## config.mk

```make
export PLATFORM = asap7
export DESIGN_NAME = diag_spi_master_flat
export DESIGN_NICKNAME = d
export VERILOG_FILES = /design/src/rtl/diag_spi_master_if.sv /design/src/rtl/diag_spi_master.sv /design/src/flat_wrapper.sv
export SDC_FILE = /design/constraint.sdc
export NUM_CORES = 1
export LEC_CHECK = 0
export ABC_AREA = 0
export BUFFER_PORTS_ARGS = -buffer_cell BUFx2_ASAP7_75t_R
export CAP_MARGIN = 5
export CORE_MARGIN = 2
export CORE_UTILIZATION = 55
export CORNER = TC
export DETAILED_ROUTE_END_ITERATION = 10
export PLACE_DENSITY = 0.76
export SETUP_SLACK_MARGIN = 5.0
export SLEW_MARGIN = 20
export SYNTH_ARGS = -nofsm -noshare
export SYNTH_HDL_FRONTEND = slang
export SYNTH_SLANG_ARGS = --single-unit
```

## constraint.sdc

```tcl
# times in ps, capacitances in fF
create_clock -name clk -period 730 [get_ports clk]
set_input_delay 36.5 -clock clk [delete_from_list [all_inputs] [get_ports clk]]
set_output_delay 36.5 -clock clk [all_outputs]
set_load 1 [all_outputs]
```

## src/rtl/diag_spi_master_if.sv

```systemverilog
// Command, response and SPI pin bundle for the diagnostics SPI master.
// master modport is the initiator core; slave modport is the local command logic plus SPI target.
interface diag_spi_master_if;
    logic        cmd_valid;
    logic        cmd_ready;
    logic [2:0]  cmd_op;
    logic [15:0] cmd_addr;
    logic [7:0]  cmd_wdata;
    logic        done;
    logic        err;
    logic [7:0]  rsp_data;
    logic        spi_clk;
    logic        spi_mosi;
    logic        spi_miso;
    logic        spi_cs;

    modport master (
        input  cmd_valid, cmd_op, cmd_addr, cmd_wdata, spi_miso,
        output cmd_ready, done, err, rsp_data, spi_clk, spi_mosi, spi_cs
    );

    modport slave (
        output cmd_valid, cmd_op, cmd_addr, cmd_wdata, spi_miso,
        input  cmd_ready, done, err, rsp_data, spi_clk, spi_mosi, spi_cs
    );
endinterface

```

## src/rtl/diag_spi_master.sv

```systemverilog
// SPI mode-0 initiator for diagnostics commands; done lands 1+CLK_DIV*(2N+2) cycles after accept (1 for bad ops).
// cmd_ready only in IDLE, no queueing; a new command waits out the CS_GAP after each done.
module diag_spi_master #(
    parameter int CLK_DIV = 4,
    parameter int CS_GAP  = 8
) (
    input  logic              clk,
    input  logic              rst_n,
    diag_spi_master_if.master bus
);
    typedef enum logic [2:0] {
        S_IDLE, S_SETUP, S_XFER, S_HOLD, S_DONE, S_GAP
    } state_t;

    localparam int            CW       = 16;
    localparam logic [CW-1:0] DIV_LAST = CW'(CLK_DIV - 1);
    localparam logic [CW-1:0] GAP_LAST = CW'(CS_GAP - 1);
    localparam logic [CW-1:0] CNT_ONE  = CW'(1);

    state_t        state_q, state_d;
    logic [CW-1:0] cnt_q, cnt_d;
    logic [5:0]    bit_q, bit_d;
    logic [5:0]    nbits_q, nbits_d;
    logic [31:0]   tx_q, tx_d;
    logic [7:0]    rx_q, rx_d;
    logic          rd_q, rd_d;
    logic          cs_q, cs_d;
    logic          sclk_q, sclk_d;
    logic          mosi_q, mosi_d;
    logic          done_q, done_d;
    logic          err_q, err_d;
    logic [7:0]    rsp_q, rsp_d;

    logic [31:0]   frame;
    logic [5:0]    frame_bits;
    logic          op_ok;
    logic          div_end;
    logic [7:0]    rx_shift;

    assign div_end  = (cnt_q == DIV_LAST);
    assign rx_shift = {rx_q[6:0], bus.spi_miso};

    // Frames are left-aligned so the first wire bit is always frame[31].
    always_comb begin
        frame      = 32'h0;
        frame_bits = 6'd0;
        op_ok      = 1'b1;
        case (bus.cmd_op)
            3'd0: begin
                frame      = {8'h01, 24'h0};
                frame_bits = 6'd8;
            end
            3'd1: begin
                frame      = {8'h02, 24'h0};
                frame_bits = 6'd8;
            end
            3'd2: begin
                frame      = {8'h03, bus.cmd_addr, 8'h00};
                frame_bits = 6'd32;
            end
            3'd3: begin
                frame      = {8'h04, bus.cmd_addr, bus.cmd_wdata};
                frame_bits = 6'd32;
            end
            3'd4: begin
                frame      = {8'h05, bus.cmd_wdata, 16'h0};
                frame_bits = 6'd16;
            end
            default: op_ok = 1'b0;
        endcase
    end

    always_comb begin
        state_d = state_q;
        cnt_d   = cnt_q;
        bit_d   = bit_q;
        nbits_d = nbits_q;
        tx_d    = tx_q;
        rx_d    = rx_q;
        rd_d    = rd_q;
        cs_d    = cs_q;
        sclk_d  = sclk_q;
        mosi_d  = mosi_q;
        done_d  = 1'b0;
        err_d   = 1'b0;
        rsp_d   = rsp_q;

        case (state_q)
            S_IDLE: begin
                if (bus.cmd_valid) begin
                    cnt_d = '0;
                    bit_d = 6'd0;
                    if (op_ok) begin
                        state_d = S_SETUP;
                        cs_d    = 1'b0;
                        mosi_d  = frame[31];
                        tx_d    = frame;
                        nbits_d = frame_bits;
                        rd_d    = (bus.cmd_op == 3'd2);
                        rx_d    = 8'h00;
                    end else begin
                        state_d = S_DONE;
                        done_d  = 1'b1;
                        err_d   = 1'b1;
                    end
                end
            end
            S_SETUP: begin
                if (div_end) begin
                    cnt_d   = '0;
                    state_d = S_XFER;
                    sclk_d  = 1'b1;
                    rx_d    = rx_shift;
                end else begin
                    cnt_d = cnt_q + CNT_ONE;
                end
            end
            S_XFER: begin
                if (div_end) begin
                    cnt_d = '0;
                    if (sclk_q) begin
                        sclk_d = 1'b0;
                        bit_d  = bit_q + 6'd1;
                        tx_d   = {tx_q[30:0], 1'b0};
                        mosi_d = tx_q[30];
                    end else if (bit_q == nbits_q) begin
                        // Final low half-period has elapsed after the last falling edge.
                        state_d = S_HOLD;
                    end else begin
                        sclk_d = 1'b1;
                        rx_d   = rx_shift;
                    end
                end else begin
                    cnt_d = cnt_q + CNT_ONE;
                end
            end
            S_HOLD: begin
                if (div_end) begin
                    cnt_d   = '0;
                    state_d = S_DONE;
                    cs_d    = 1'b1;
                    mosi_d  = 1'b0;
                    done_d  = 1'b1;
                    if (rd_q) begin
                        rsp_d = rx_q;
                    end
                end else begin
                    cnt_d = cnt_q + CNT_ONE;
                end
            end
            S_DONE: begin
                state_d = S_GAP;
                cnt_d   = '0;
            end
            S_GAP: begin
                if (cnt_q == GAP_LAST) begin
                    state_d = S_IDLE;
                    cnt_d   = '0;
                end else begin
                    cnt_d = cnt_q + CNT_ONE;
                end
            end
            default: state_d = S_IDLE;
        endcase
    end

    always_ff @(posedge clk or negedge rst_n) begin
        if (!rst_n) begin
            state_q <= S_IDLE;
            cnt_q   <= '0;
            bit_q   <= 6'd0;
            nbits_q <= 6'd0;
            tx_q    <= 32'h0;
            rx_q    <= 8'h00;
            rd_q    <= 1'b0;
            cs_q    <= 1'b1;
            sclk_q  <= 1'b0;
            mosi_q  <= 1'b0;
            done_q  <= 1'b0;
            err_q   <= 1'b0;
            rsp_q   <= 8'h00;
        end else begin
            state_q <= state_d;
            cnt_q   <= cnt_d;
            bit_q   <= bit_d;
            nbits_q <= nbits_d;
            tx_q    <= tx_d;
            rx_q    <= rx_d;
            rd_q    <= rd_d;
            cs_q    <= cs_d;
            sclk_q  <= sclk_d;
            mosi_q  <= mosi_d;
            done_q  <= done_d;
            err_q   <= err_d;
            rsp_q   <= rsp_d;
        end
    end

    assign bus.cmd_ready = (state_q == S_IDLE);
    assign bus.done      = done_q;
    assign bus.err       = err_q;
    assign bus.rsp_data  = rsp_q;
    assign bus.spi_clk   = sclk_q;
    assign bus.spi_mosi  = mosi_q;
    assign bus.spi_cs    = cs_q;

    a_err_with_done : assert property (@(posedge clk) disable iff (!rst_n) err_q |-> done_q);
    a_clk_low_idle  : assert property (@(posedge clk) disable iff (!rst_n) cs_q |-> !sclk_q);
endmodule

```

## src/flat_wrapper.sv

```systemverilog
// flat-port wrapper written by rule: the top's interface ports become plain ports
module diag_spi_master_flat 
#(
    parameter int CLK_DIV = 4,
    parameter int CS_GAP  = 8
)
  (clk, rst_n, bus_cmd_valid, bus_cmd_op, bus_cmd_addr, bus_cmd_wdata, bus_spi_miso, bus_cmd_ready, bus_done, bus_err, bus_rsp_data, bus_spi_clk, bus_spi_mosi, bus_spi_cs);
  diag_spi_master_if bus_i ();
  input  logic clk;
  input  logic rst_n;
  input wire logic [$bits(bus_i.cmd_valid)-1:0] bus_cmd_valid;
  input wire logic [$bits(bus_i.cmd_op)-1:0] bus_cmd_op;
  input wire logic [$bits(bus_i.cmd_addr)-1:0] bus_cmd_addr;
  input wire logic [$bits(bus_i.cmd_wdata)-1:0] bus_cmd_wdata;
  input wire logic [$bits(bus_i.spi_miso)-1:0] bus_spi_miso;
  output wire logic [$bits(bus_i.cmd_ready)-1:0] bus_cmd_ready;
  output wire logic [$bits(bus_i.done)-1:0] bus_done;
  output wire logic [$bits(bus_i.err)-1:0] bus_err;
  output wire logic [$bits(bus_i.rsp_data)-1:0] bus_rsp_data;
  output wire logic [$bits(bus_i.spi_clk)-1:0] bus_spi_clk;
  output wire logic [$bits(bus_i.spi_mosi)-1:0] bus_spi_mosi;
  output wire logic [$bits(bus_i.spi_cs)-1:0] bus_spi_cs;
  assign bus_i.cmd_valid = bus_cmd_valid;
  assign bus_i.cmd_op = bus_cmd_op;
  assign bus_i.cmd_addr = bus_cmd_addr;
  assign bus_i.cmd_wdata = bus_cmd_wdata;
  assign bus_i.spi_miso = bus_spi_miso;
  assign bus_cmd_ready = bus_i.cmd_ready;
  assign bus_done = bus_i.done;
  assign bus_err = bus_i.err;
  assign bus_rsp_data = bus_i.rsp_data;
  assign bus_spi_clk = bus_i.spi_clk;
  assign bus_spi_mosi = bus_i.spi_mosi;
  assign bus_spi_cs = bus_i.spi_cs;
  diag_spi_master #(.CLK_DIV(CLK_DIV), .CS_GAP(CS_GAP)) u_core (.clk(clk), .rst_n(rst_n), .bus(bus_i));
endmodule
```

Word-level counts from Yosys, hierarchy flattened
Cells that the tools add are included.
Operators by class
  multiplexer cells: 51
  divide/modulo/power cells: 0
  $add $sub $neg: 2
  equal/unequal tests: 22
  shifts and indexed selects: 0
  multipliers: 0
  reduce and logical (&&, ||, !) cells: 22
  order comparisons: 0
  bitwise gates (word level): 0
Operators with widths (number)
  27-bit one-hot mux with 5 select lines: 1
  31-bit two-way mux: 4
  16-bit one-hot mux with 4 select lines: 1
  31-bit one-hot mux with 2 select lines: 1
  16-bit two-way mux: 3
  8-bit two-way mux: 6
  3-bit two-way mux: 8
  8-bit one-hot mux with 3 select lines: 1
  6-bit two-way mux: 3
  3-bit one-hot mux with 6 select lines: 1
  6-bit one-hot mux with 3 select lines: 1
  16-bit by 1-bit adder with 16-bit output, second input constant: 1
  16-bit by 2-bit equality test with 1-bit output, second input constant: 1
  16-bit by 3-bit equality test with 1-bit output, second input constant: 1
  1-bit two-way mux: 16
  2-bit by 1-bit inequality test with 1-bit output, second input constant: 7
  7-bit AND reduction: 2
  3-bit by 2-bit equality test with 1-bit output, second input constant: 4
  6-bit one-hot mux with 2 select lines: 1
  3-bit equality test, second input constant: 3
  3-bit AND reduction: 3
  4-bit AND reduction: 2
  6-bit by 1-bit adder with 6-bit output, second input constant: 1
  3-bit by 1-bit equality test with 1-bit output, second input constant: 2
  other kinds (14): 23
Storage, ports and cells
  memory bits (read-only): 0
  output and inout bits: 14
  word-level logic and storage cells: 110
  bits in registers: 84
  bits in writable memories: 0
  latch bits: 0
  memories kept: 0

Longest topological paths before layout
Gate-level depths: netlist (run 1).
  word-level depth: 6
  depth in mapped cells: 8
  gate-level depth less buffers: 5

Least setup slack after synthesis (run 1)
No wires, ideal clock.
  path type: reg-to-reg
  start point: register u_core.cnt_q[10]
  end point: register u_core.rsp_q[1], in the netlist u_core.bus.rsp_data[1]
  path slack: 434.4 ps
  required time: 711.2 ps
  cell stages (with the launch flop): 8
  library setup time: 18.8 ps
  arrival time: 276.8 ps
  cells stage by stage: DFFASRHQNx1 -> BUFx3 -> AND5x1 -> AND5x1 -> BUFx3 -> AND3x4 -> BUFx4f -> OA21x2
Between the ends
  word-level cells in the longest chain between the ends: 2
RTL lines
  from (decl): line diag_spi_master.sv:21  | logic [CW-1:0] cnt_q, cnt_d;
  from (signal assigned): line diag_spi_master.sv:184  | cnt_q <= cnt_d;
  16-bit by 2-bit equality test with 1-bit output: line diag_spi_master.sv:40  | assign div_end = (cnt_q == DIV_LAST);
  3-bit AND reduction (no source line)
  to (signal assigned): line diag_spi_master.sv:195  | rsp_q <= rsp_d;
  to (decl): line diag_spi_master.sv:32  | logic [7:0] rsp_q, rsp_d;
Every way passes these cells.
A chain may end at the register's enable or synchronous reset.

Worst setup path in the final report (run 1)
  start point: register u_core.state_q[1]
  end point: register u_core.tx_q[2]
Between the ends
  word-level cells in the longest chain between the ends: 3
  elaborated cells on any way between the ends: 9
RTL lines
  from (decl): line diag_spi_master.sv:20  | state_t state_q, state_d;
  from (signal assigned): line diag_spi_master.sv:183  | state_q <= state_d;
  3-bit by 2-bit equality test with 1-bit output or 3-bit zero test (tied branches): line diag_spi_master.sv:88  | case (state_q)
  2-bit by 1-bit inequality test with 1-bit output (no source line) (tied with other cells)
  5-bit AND reduction (no source line)
  to (signal assigned): line diag_spi_master.sv:187  | tx_q <= tx_d;
  to (decl): line diag_spi_master.sv:24  | logic [31:0] tx_q, tx_d;
Parallel ways exist; a longest one is shown, timed or not.

==> summary.txt, run 1 <==
Cells and area
  • Final non-filler cell total: 646
  • Most frequent cells in the layout: DFFASRHQNx1, TIEHIx1, INVx1, BUFx2, OA211x2
  • Area grow syn2layout: 13.5%
  • Antenna diodes: 0
  • Final layout net count: 595
  • Share of cells above drive strength 1: 27.3%
  • Final Util: 65.3%

Placed design
  • Dpl hpwl: roughly 900 um
  • IO buf count: 44
  • RD Place Congestion: 0.567
  • Dpl cells: 629

Timing
  • Final setup viols: 0
  • Fin crit share: 67.4%
  • Min Tclk post-route: 492 ps
  • Post-route setup TNS: 0 ps
  • Clk_skew: 4.90 ps
  • Relative slew slack: 31.3%
  • F_max: 2.03 GHz
  • Tightest Pin Transition: 220 ps
  • Max Slew Vio Count: 0
  • RSZ-0062 raised after global routing: false
  • Fin. Hold Viols: 0
  • Hold Slack: 5.38 ps

CTS
  • Clk sinks: 81
  • Clock transition at path regs: 24 ps
  • Clk Latency, worst-skew pair: 64 ps
  • TritonCTS clock tree: done
  • Htree depth: 3
  • Clk root buf: BUFx4
  • CTS Buf Count: 9
  • Clock Path Buffers: 2

Setup path
  • Critical Path Start: u_core.state_q[1]
  • Slowest stage delay, CP: 122 ps
  • CP Max Fanout: 31
  • Register-to-register setup slack: approximately 240 ps
  • R2R depth: 6
  • CP endpoint: u_core.tx_q[2]
  • WP data required: 776 ps
  • Worst path slowest cell: DFFASRHQNx1
  • Crit. End Element: flip-flop
  • Most frequent CP cell: NAND2x1
  • Worst setup path category: flip-flop to flip-flop
  • Startpoint types: flip-flop
  • R2R Path Start: u_core.state_q[1]
  • Worst endpoint data arrival time: between 500 and 600 ps
  • Worst R2R End: u_core.tx_q[2]
  • Worst-path cell chain: INVx1 -> NAND2x1 -> OA21x2 -> NAND2x1 -> BUFx3 -> AOI21x1

Job
  • Max-cap violations: 0

Route
  • Drt wl/cell: 1.92 um
  • Post-route ant nets: 0
  • Initial DRT Pass Iterations: 4
  • Drt total wl: between 1 and 1.5 mm
  • Drt via density: 7.22
  • Iteration-0 DRC count of the detailed router: ~150
  • Via count: 4662
  • DRC viols: 0

Logic synthesis
  • Count of cell types in the netlist: 35
  • Ys Warns: 1
  • Synth Flop Type: DFFASRHQNx1
  • Syn avg cell area: 0.146 sq um
  • Post-synthesis sequential area ratio: between 40% and 50%
  • Synth Instances: 449
  • Mapped Area: 65.8 sq um
  • Seq cells post-synth: 81
  • Async SR Flop Fraction: 100%

GRT
  • First-pass GRT wire length: 2.02 mm
  • Total GRT Usage: approximately 6.7%
  • Number of global-route vias before repair: 4166
  • Grt ovf: 0
  • Largest net degree at the start of global routing: 52

Floorplanning
  • Core area: ~110 sq um
  • Die width: 14.9 um
  • Starting Density: between 50% and 60%
  • I/O Pins: 45
  • Row count: 39
  • Die area: 223 sq um
  • Die Y: about 15 um

Power
  • Peak VDD IR: 4.16 mV
  • Lkg Pwr: 0.0497 uW
  • Power, Total: 557 uW
  • PwrDens: 7460 nW/um^2

Worst hold path
  • HP Class: primary input to flip-flop
  • Hold depth: 3

Outcome
  • Status: completed
routing by layer:
| layer | wire length [um] | part of all wire, % | global-route usage [%] | vias up |
|---|---|---|---|---|
| M1 | - | - | - | 1728 |
| M2 | 477 | 39 | 16.3 | 2621 |
| M3 | 600 | 48 | 12.6 | 273 |
| M4 | 107 | 8.6 | 1.79 | 40 |
| M5 | 52 | 4.2 | 2.31 | 0 |
| M6 | 0 | 0 | 0 | 0 |
| M7 | 0 | 0 | 0 | - |
logic make-up after synthesis:
group / share of synthesized area, %
xor+xnor: 2.20
compound gates: 26.2
buf+inv: 7.47
other cells: 0.0665
simple gates: 17.4
flops: 46.7
layout make-up:
cell class / count / area [sq um]
tie cells: 81 / 3.54
multi-input cells: 280 / 30.1
inverters: 63 / 2.76
flip-flops and latches: 81 / 30.7
repair buffers: 48 / 3.53
clock inverters: 1 / 0.0729
fillers: 615 / 39.6
well taps: 78 / 2.27
clock buffers: 14 / 1.68
metrics by stage:
stage	worst slack [ps]	cell area, sq um
finish	238	74.6
global route	225	74.6
CTS	250	74.6
detailed placement	252	72.8
global placement	261	72.8
floorplan	434	69.3
synthesized netlist by cell type (2+ instances only):
library cell | n | area, sq um
AND2x2 | 10 | 0.875
AND5x1 | 4 | 0.467
DFFASRHQNx1 | 81 | 30.7
NAND2x1 | 29 | 2.54
AND4x1 | 10 | 1.02
OR3x1 | 27 | 2.36
XOR2x2 | 3 | 0.481
AOI21x1 | 30 | 3.50
BUFx4f | 2 | 0.233
OR2x2 | 6 | 0.525
AND3x1 | 19 | 1.66
OAI21x1 | 12 | 1.40
NOR2x1 | 7 | 0.612
AO21x2 | 2 | 0.204
BUFx6f | 4 | 0.583
XNOR2x2 | 6 | 0.962
AO21x1 | 23 | 2.01
OA211x2 | 38 | 4.43
BUFx3 | 2 | 0.175
AO32x1 | 3 | 0.350
OA21x2 | 21 | 2.14
INVx1 | 63 | 2.76
AO31x2 | 3 | 0.700
AO221x1 | 11 | 1.60
OR4x1 | 7 | 0.714
AOI211x1 | 2 | 0.350
BUFx2 | 16 | 1.17
critical path: cells and delay by family (launching register included):
kind / cells / cell delay (ps)
compound gates: 2 / 85
simple gates: 2 / 132
buf+inv: 2 / 111
flops: 1 / 122
flip-flops by register name, indices dropped and copies added (netlist names), 3 cells and up:
register	count
u_core.rx_q	8
u_core.tx_q	31
u_core.bit_q	6
u_core.state_q	3
u_core.nbits_q	3
u_core.cnt_q	16
u_core.bus.rsp_data	8
worst min path at each step:
stage / end / from
detailed placement: u_core.tx_q[10] / u_core.tx_q[10]
floorplan: u_core.bus.spi_cs / rst_n
global placement: u_core.tx_q[24] / u_core.tx_q[24]
CTS: u_core.nbits_q[4] / bus_cmd_op[2]
finish: u_core.rx_q[0] / bus_spi_miso
global route: u_core.rx_q[0] / bus_spi_miso
power by group:
part,switching [uW],total (uW),internal [uW]
logic,134,250,115
registers,43.4,223,179
clock network,42.3,84.8,42.5
total,220,557,337
timing repair:
item / 4_1_cts / 5_1_grt
hold buffers: 1 / 1
gates resized for setup: 0 / 0
setup buffers: 0 / 0
endpoints found under the setup margin: 0 / 0
endpoints found under the hold margin: 29 / 1
Power figures use the tool's default switching activity.
==> inputs of run 2 (changes only) <==
- CORE_UTILIZATION: 55 -> 54
- PLACE_DENSITY: 0.76 -> 0.78
- clock period: 730 -> 410 ps (I/O delays scaled with it)
==> summary.txt, run 2 (synthesized netlist as in run 1, its figures left out) <==
GRT
  • Grt ovf: 0
  • Number of global-route vias before repair: about 4100
  • Total GRT Usage: under 10%
  • Largest net degree at the start of global routing: 46
  • First-pass GRT wire length: a little over 2 mm

Power
  • PwrDens: 13200 nW/um^2
  • Peak VDD IR: 6.37 mV
  • Lkg Pwr: 0.0516 uW

Placed design
  • Dpl cells: 636
  • RD Place Congestion: ~0.58
  • IO buf count: 44
  • Dpl hpwl: 912 um

Timing
  • Relative slew slack: between 30% and 40%
  • F_max: between 2 and 3 GHz
  • Fin. Hold Viols: 0
  • Min Tclk post-route: 361 ps
  • Fin crit share: 88.1%
  • Final setup viols: 0
  • Tightest Pin Transition: 211 ps
  • Clk_skew: 4.44 ps
  • Max Slew Vio Count: 0
  • Post-route setup TNS: 0 ps
  • RSZ-0062 raised after global routing: false

Setup path
  • R2R depth: 5
  • Startpoint types: flip-flop
  • Register-to-register setup slack: between 40 and 50 ps
  • Worst endpoint data arrival time: 406 ps
  • Crit. End Element: flip-flop
  • Critical Path Start: u_core.state_q[1]
  • R2R Path Start: u_core.state_q[1]
  • WP data required: 455 ps
  • Worst setup path category: flip-flop to flip-flop
  • CP Max Fanout: 31
  • Worst R2R End: u_core.tx_q[3]

Route
  • Drt total wl: ~1.2 mm
  • Drt wl/cell: approximately 1.8 um
  • Initial DRT Pass Iterations: 3
  • Post-route ant nets: 0
  • Via count: between 4000 and 5000
  • Iteration-0 DRC count of the detailed router: 97
  • Drt via density: about 7.1
  • DRC viols: 0

Cells and area
  • Area grow syn2layout: 16.3%
  • Largest register FFs: 31
  • Most frequent cells in the layout: DFFASRHQNx1, TIEHIx1, INVx1, BUFx2, OA211x2
  • Most flops, register: u_core.tx_q
  • Final layout net count: ~600
  • Antenna diodes: 0
  • Regs by FF count: u_core.tx_q: 31 flops, u_core.cnt_q: 16 flops
  • Final non-filler cell total: 667
  • Fill cell count: between 600 and 700
  • Share of cells above drive strength 1: ~30%

Floorplanning
  • Die Y: 15.0 um
  • Die area: 226 sq um
  • Core area: approximately 120 sq um
  • Row count: 40
  • I/O Pins: 45
  • Die width: 15.0 um
  • Starting Density: 55.5%

CTS
  • Clk root buf: BUFx4
  • Htree depth: 3
  • TritonCTS clock tree: done
  • Clock Path Buffers: 2
  • Post-CTS setup buffers: 0
  • CTS Buf Count: 9
  • Post_cts resized: 0
  • Clk Latency, worst-skew pair: 64 ps
  • Hold buffers post-CTS: 14
  • Clock transition at path regs: 26 ps
  • Clk sinks: 81

Worst hold path
  • HP Class: primary input to asynchronous set/reset pin

Outcome
  • Status: completed

Job
  • Max-cap violations: 0
run 2: cell types whose count changed in the layout (fill, tap and decap cells not counted), sizes merged:
| cell | previous run | this run |
|---|---|---|
| CKINVDC | 0 | 1 |
| BUF | 62 | 78 |
| INV | 64 | 66 |
run 2: per-stage QoR:
stage               util, %  area (sq um)  setup slack, ps  power (uW)  hold slack [ps]
detailed placement     61.9          73.3             56.5         853             57.3
finish                 64.6          76.5             49.0        1010             1.16
global placement       61.9          73.3             58.1         844             56.7
CTS                    64.5          76.4             56.3        1010            0.875
global route           64.6          76.5             39.3        1040            0.342
floorplan                 -          69.3              114         799            -6.17
run 2: metal layers:
layer	vias to the layer above	GRT usage [%]	wire [um]
M5	0	2.31	42
M6	0	0	0
M4	38	1.71	112
M3	290	12.6	600
M2	2625	15.8	472
M7	-	0	0
M1	1765	-	-
run 2: report_power, final:
part           total (uW)  switching (uW)  internal (uW)
Combinational         459             248            211
Sequential            390            71.3            319
Clock                 157            84.0           73.4
Total                1010             403            604
run 2: worst max-delay path by stage:
stage,to
5_1_grt,u_core.tx_q[17]
3_5_place_dp,u_core.rx_q[2]
4_1_cts,u_core.rx_q[0]
3_3_place_gp,u_core.tx_q[4]
6_report,u_core.tx_q[3]
2_1_floorplan,u_core.bus.rsp_data[1]
run 2: critical path, cell delays in order, from the launching register on:
cell and delay [ps]:
DFFASRHQNx1 92, INVx1 52, NAND2x1 36, OA211x2 73
OA211x2 64, AOI21x1 14
run 2: area by class of cell:
| cell class | instances | area (sq um) | area share, % |
|---|---|---|---|
| multi-input combinational | 280 | 30.1 | 39.3 |
| timing repair buffer | 66 | 4.97 | 6.50 |
| clock inverter | 4 | 0.583 | 0.762 |
| tap | 80 | 2.33 | 3.05 |
| tie | 81 | 3.54 | 4.63 |
| inverter | 63 | 2.76 | 3.60 |
| clock buffer | 12 | 1.50 | 1.96 |
| sequential | 81 | 30.7 | 40.1 |
==> inputs of run 3 (changes only) <==
- CORE_UTILIZATION: 54 -> 55
- PLACE_DENSITY: 0.78 -> 0.76
- clock period: 410 -> 380 ps (I/O delays scaled with it)
==> summary.txt, run 3 (synthesized netlist as in run 1, its figures left out) <==
Outcome
  • Status: completed

Placed design
  • Area after DPL: 73.4 sq um
  • Dpl hpwl: 928 um
  • Dpl cells: 636
  • IO buf count: 44
  • RD Place Congestion: around 0.56

Route
  • DRC viols: 0
  • Drt wl/cell: 1.91 um
  • Post-route ant nets: 0
  • Iteration-0 DRC count of the detailed router: 187
  • WL M4: 110 um
  • Drt total wl: 1.29 mm
  • Drt via density: 7.14
  • Via count: 4795
  • Initial DRT Pass Iterations: 4
  • M2 Wirelength: 482 um
  • Routed M3 length: 642 um

Setup path
  • Worst path slowest cell: DFFASRHQNx1
  • R2R Path Start: u_core.state_q[0]
  • Slowest stage delay, CP: 94 ps
  • Startpoint types: flip-flop
  • CP Max Fanout: 31
  • Worst R2R End: u_core.tx_q[2]
  • Worst endpoint data arrival time: 393 ps
  • Worst setup path category: flip-flop to flip-flop
  • WP depth: 5
  • Worst-path cell chain: AND3x1 -> NAND2x1 -> OA211x2 -> OA211x2 -> AOI21x1
  • Most frequent CP cell: OA211x2
  • R2R depth: 5
  • Crit. End Element: flip-flop
  • CP Buf/Inv Count: 0
  • WP data required: 425 ps
  • Critical path's top delay family: compound AO/OA/AOI/OAI gates
  • Register-to-register setup slack: ~32 ps

Cells and area
  • Multi-input logic area: 30.1 sq um
  • Share of cells above drive strength 1: 30.5%
  • Most flops, register: u_core.tx_q
  • Final instance area: between 70 and 80 sq um
  • Fill cell count: 614
  • Reg area: 30.7 sq um
  • Largest register FFs: 31
  • Most frequent cells in the layout: DFFASRHQNx1, TIEHIx1, BUFx2, INVx1, OA211x2
  • Final non-filler cell total: 672
  • Final layout net count: 620
  • Area grow syn2layout: 16.6%
  • Regs by FF count: u_core.tx_q: 31 flops, u_core.cnt_q: 16 flops
  • Antenna diodes: 0

Timing
  • Clk_skew: ~4.3 ps
  • Fin. Hold Viols: 0
  • Fin crit share: 91.6%
  • Min Tclk post-route: 348 ps
  • Relative slew slack: 64.5%
  • Max Slew Vio Count: 0
  • Hold Slack: 1.58 ps
  • Final setup viols: 0
  • F_max: 2.87 GHz
  • RSZ-0062 raised after global routing: false
  • Post-route setup TNS: 0 ps
  • Tightest Pin Transition: approximately 110 ps

Worst hold path
  • Hold EP: u_core.tx_q[9]
  • Hold path start: bus_cmd_addr[1]
  • HP Class: primary input to flip-flop
  • Hold depth: 5

GRT
  • Grt ovf: 0
  • First-pass GRT wire length: 2.07 mm
  • Largest net degree at the start of global routing: 34
  • Number of global-route vias before repair: 4277
  • Total GRT Usage: 6.88%

Floorplanning
  • Die width: ~15 um
  • Core area: roughly 110 sq um
  • Row count: 39
  • Die area: around 220 sq um
  • Die Y: 14.9 um
  • I/O Pins: 45
  • Starting Density: 57.5%

CTS
  • Clk sinks: 81
  • TritonCTS clock tree: done
  • Post_cts resized: 0
  • Clock transition at path regs: around 26 ps
  • Clock Path Buffers: 2
  • Clk Latency, worst-skew pair: around 63 ps
  • Clk root buf: BUFx4
  • CTS Buf Count: 9
  • Htree depth: 3

Power
  • Power, Total: approximately 1100 uW
  • Lkg Pwr: approximately 0.052 uW
  • Peak VDD IR: 7.76 mV
  • PwrDens: 14200 nW/um^2

Job
  • Max-cap violations: 0
[run 3: cell types whose count changed in the layout (fill, tap and decap cells not counted)]
cell,delta
BUFx2,+6
BUFx3,+3
BUFx6f,-1
CKINVDCx5p33,-1
INVx4,+1
INVx5,-1
[run 3: cell type report]
| class | count | share of cell area (%) |
|---|---|---|
| tap | 78 | 2.97 |
| multi-input combinational | 280 | 39.3 |
| clock buffer | 13 | 2.05 |
| sequential | 81 | 40.1 |
| tie | 81 | 4.62 |
| timing repair buffer | 73 | 7.11 |
| clock inverter | 3 | 0.323 |
| inverter | 63 | 3.60 |
[run 3: worst max path at each step]
stage | from | endpoint | slack (ps)
after global routing | u_core.state_q[0] | u_core.tx_q[2] | 20
after detailed placement | u_core.state_q[0] | u_core.tx_q[6] | 35
after floorplan | u_core.cnt_q[10] | u_core.bus.rsp_data[1] | 84
final | u_core.state_q[0] | u_core.tx_q[2] | 32
after CTS | u_core.state_q[0] | u_core.tx_q[6] | 36
after global placement | u_core.state_q[0] | u_core.tx_q[4] | 42
[run 3: through the flow]
stage	utilization [%]	worst slack, ps
CTS	66.8	36.0
global placement	64.2	42.3
global route	67.1	20.1
detailed placement	64.2	35.3
finish	67.1	32.1
floorplan	-	84.4
[run 3: metal layers]
metal | global-route usage, % | vias to the layer above | share of wire (%)
M7 | 0 | - | 0
M6 | 0 | 0 | 0
M5 | 2.36 | 0 | 4.0
M4 | 1.53 | 40 | 8.6
M3 | 13.6 | 314 | 50
M2 | 16.0 | 2662 | 37
M1 | - | 1779 | -
[run 3: where the power goes]
part | leakage [uW] | switching, uW | total [uW] | internal [uW]
logic | 0.0367 | 272 | 501 | 230
registers | 0.0131 | 74.1 | 418 | 344
clock network | 0.00228 | 87.3 | 167 | 79.4
total | 0.0520 | 433 | 1090 | 653
[run 3: worst register-to-register path, delay by kind of cell (launching register included)]
kind               cells  stage delay (ps)
AOI/OAI and AO/OA      3              154
and+or+nand+nor        2               83
DFF                    1               94
[run 3: repair_timing]
item / CTS / global route
hold buffers: 16 / 4
hold endpoints to repair: 33 / 4
setup endpoints to repair: 0 / 0
setup buffers: 0 / 0
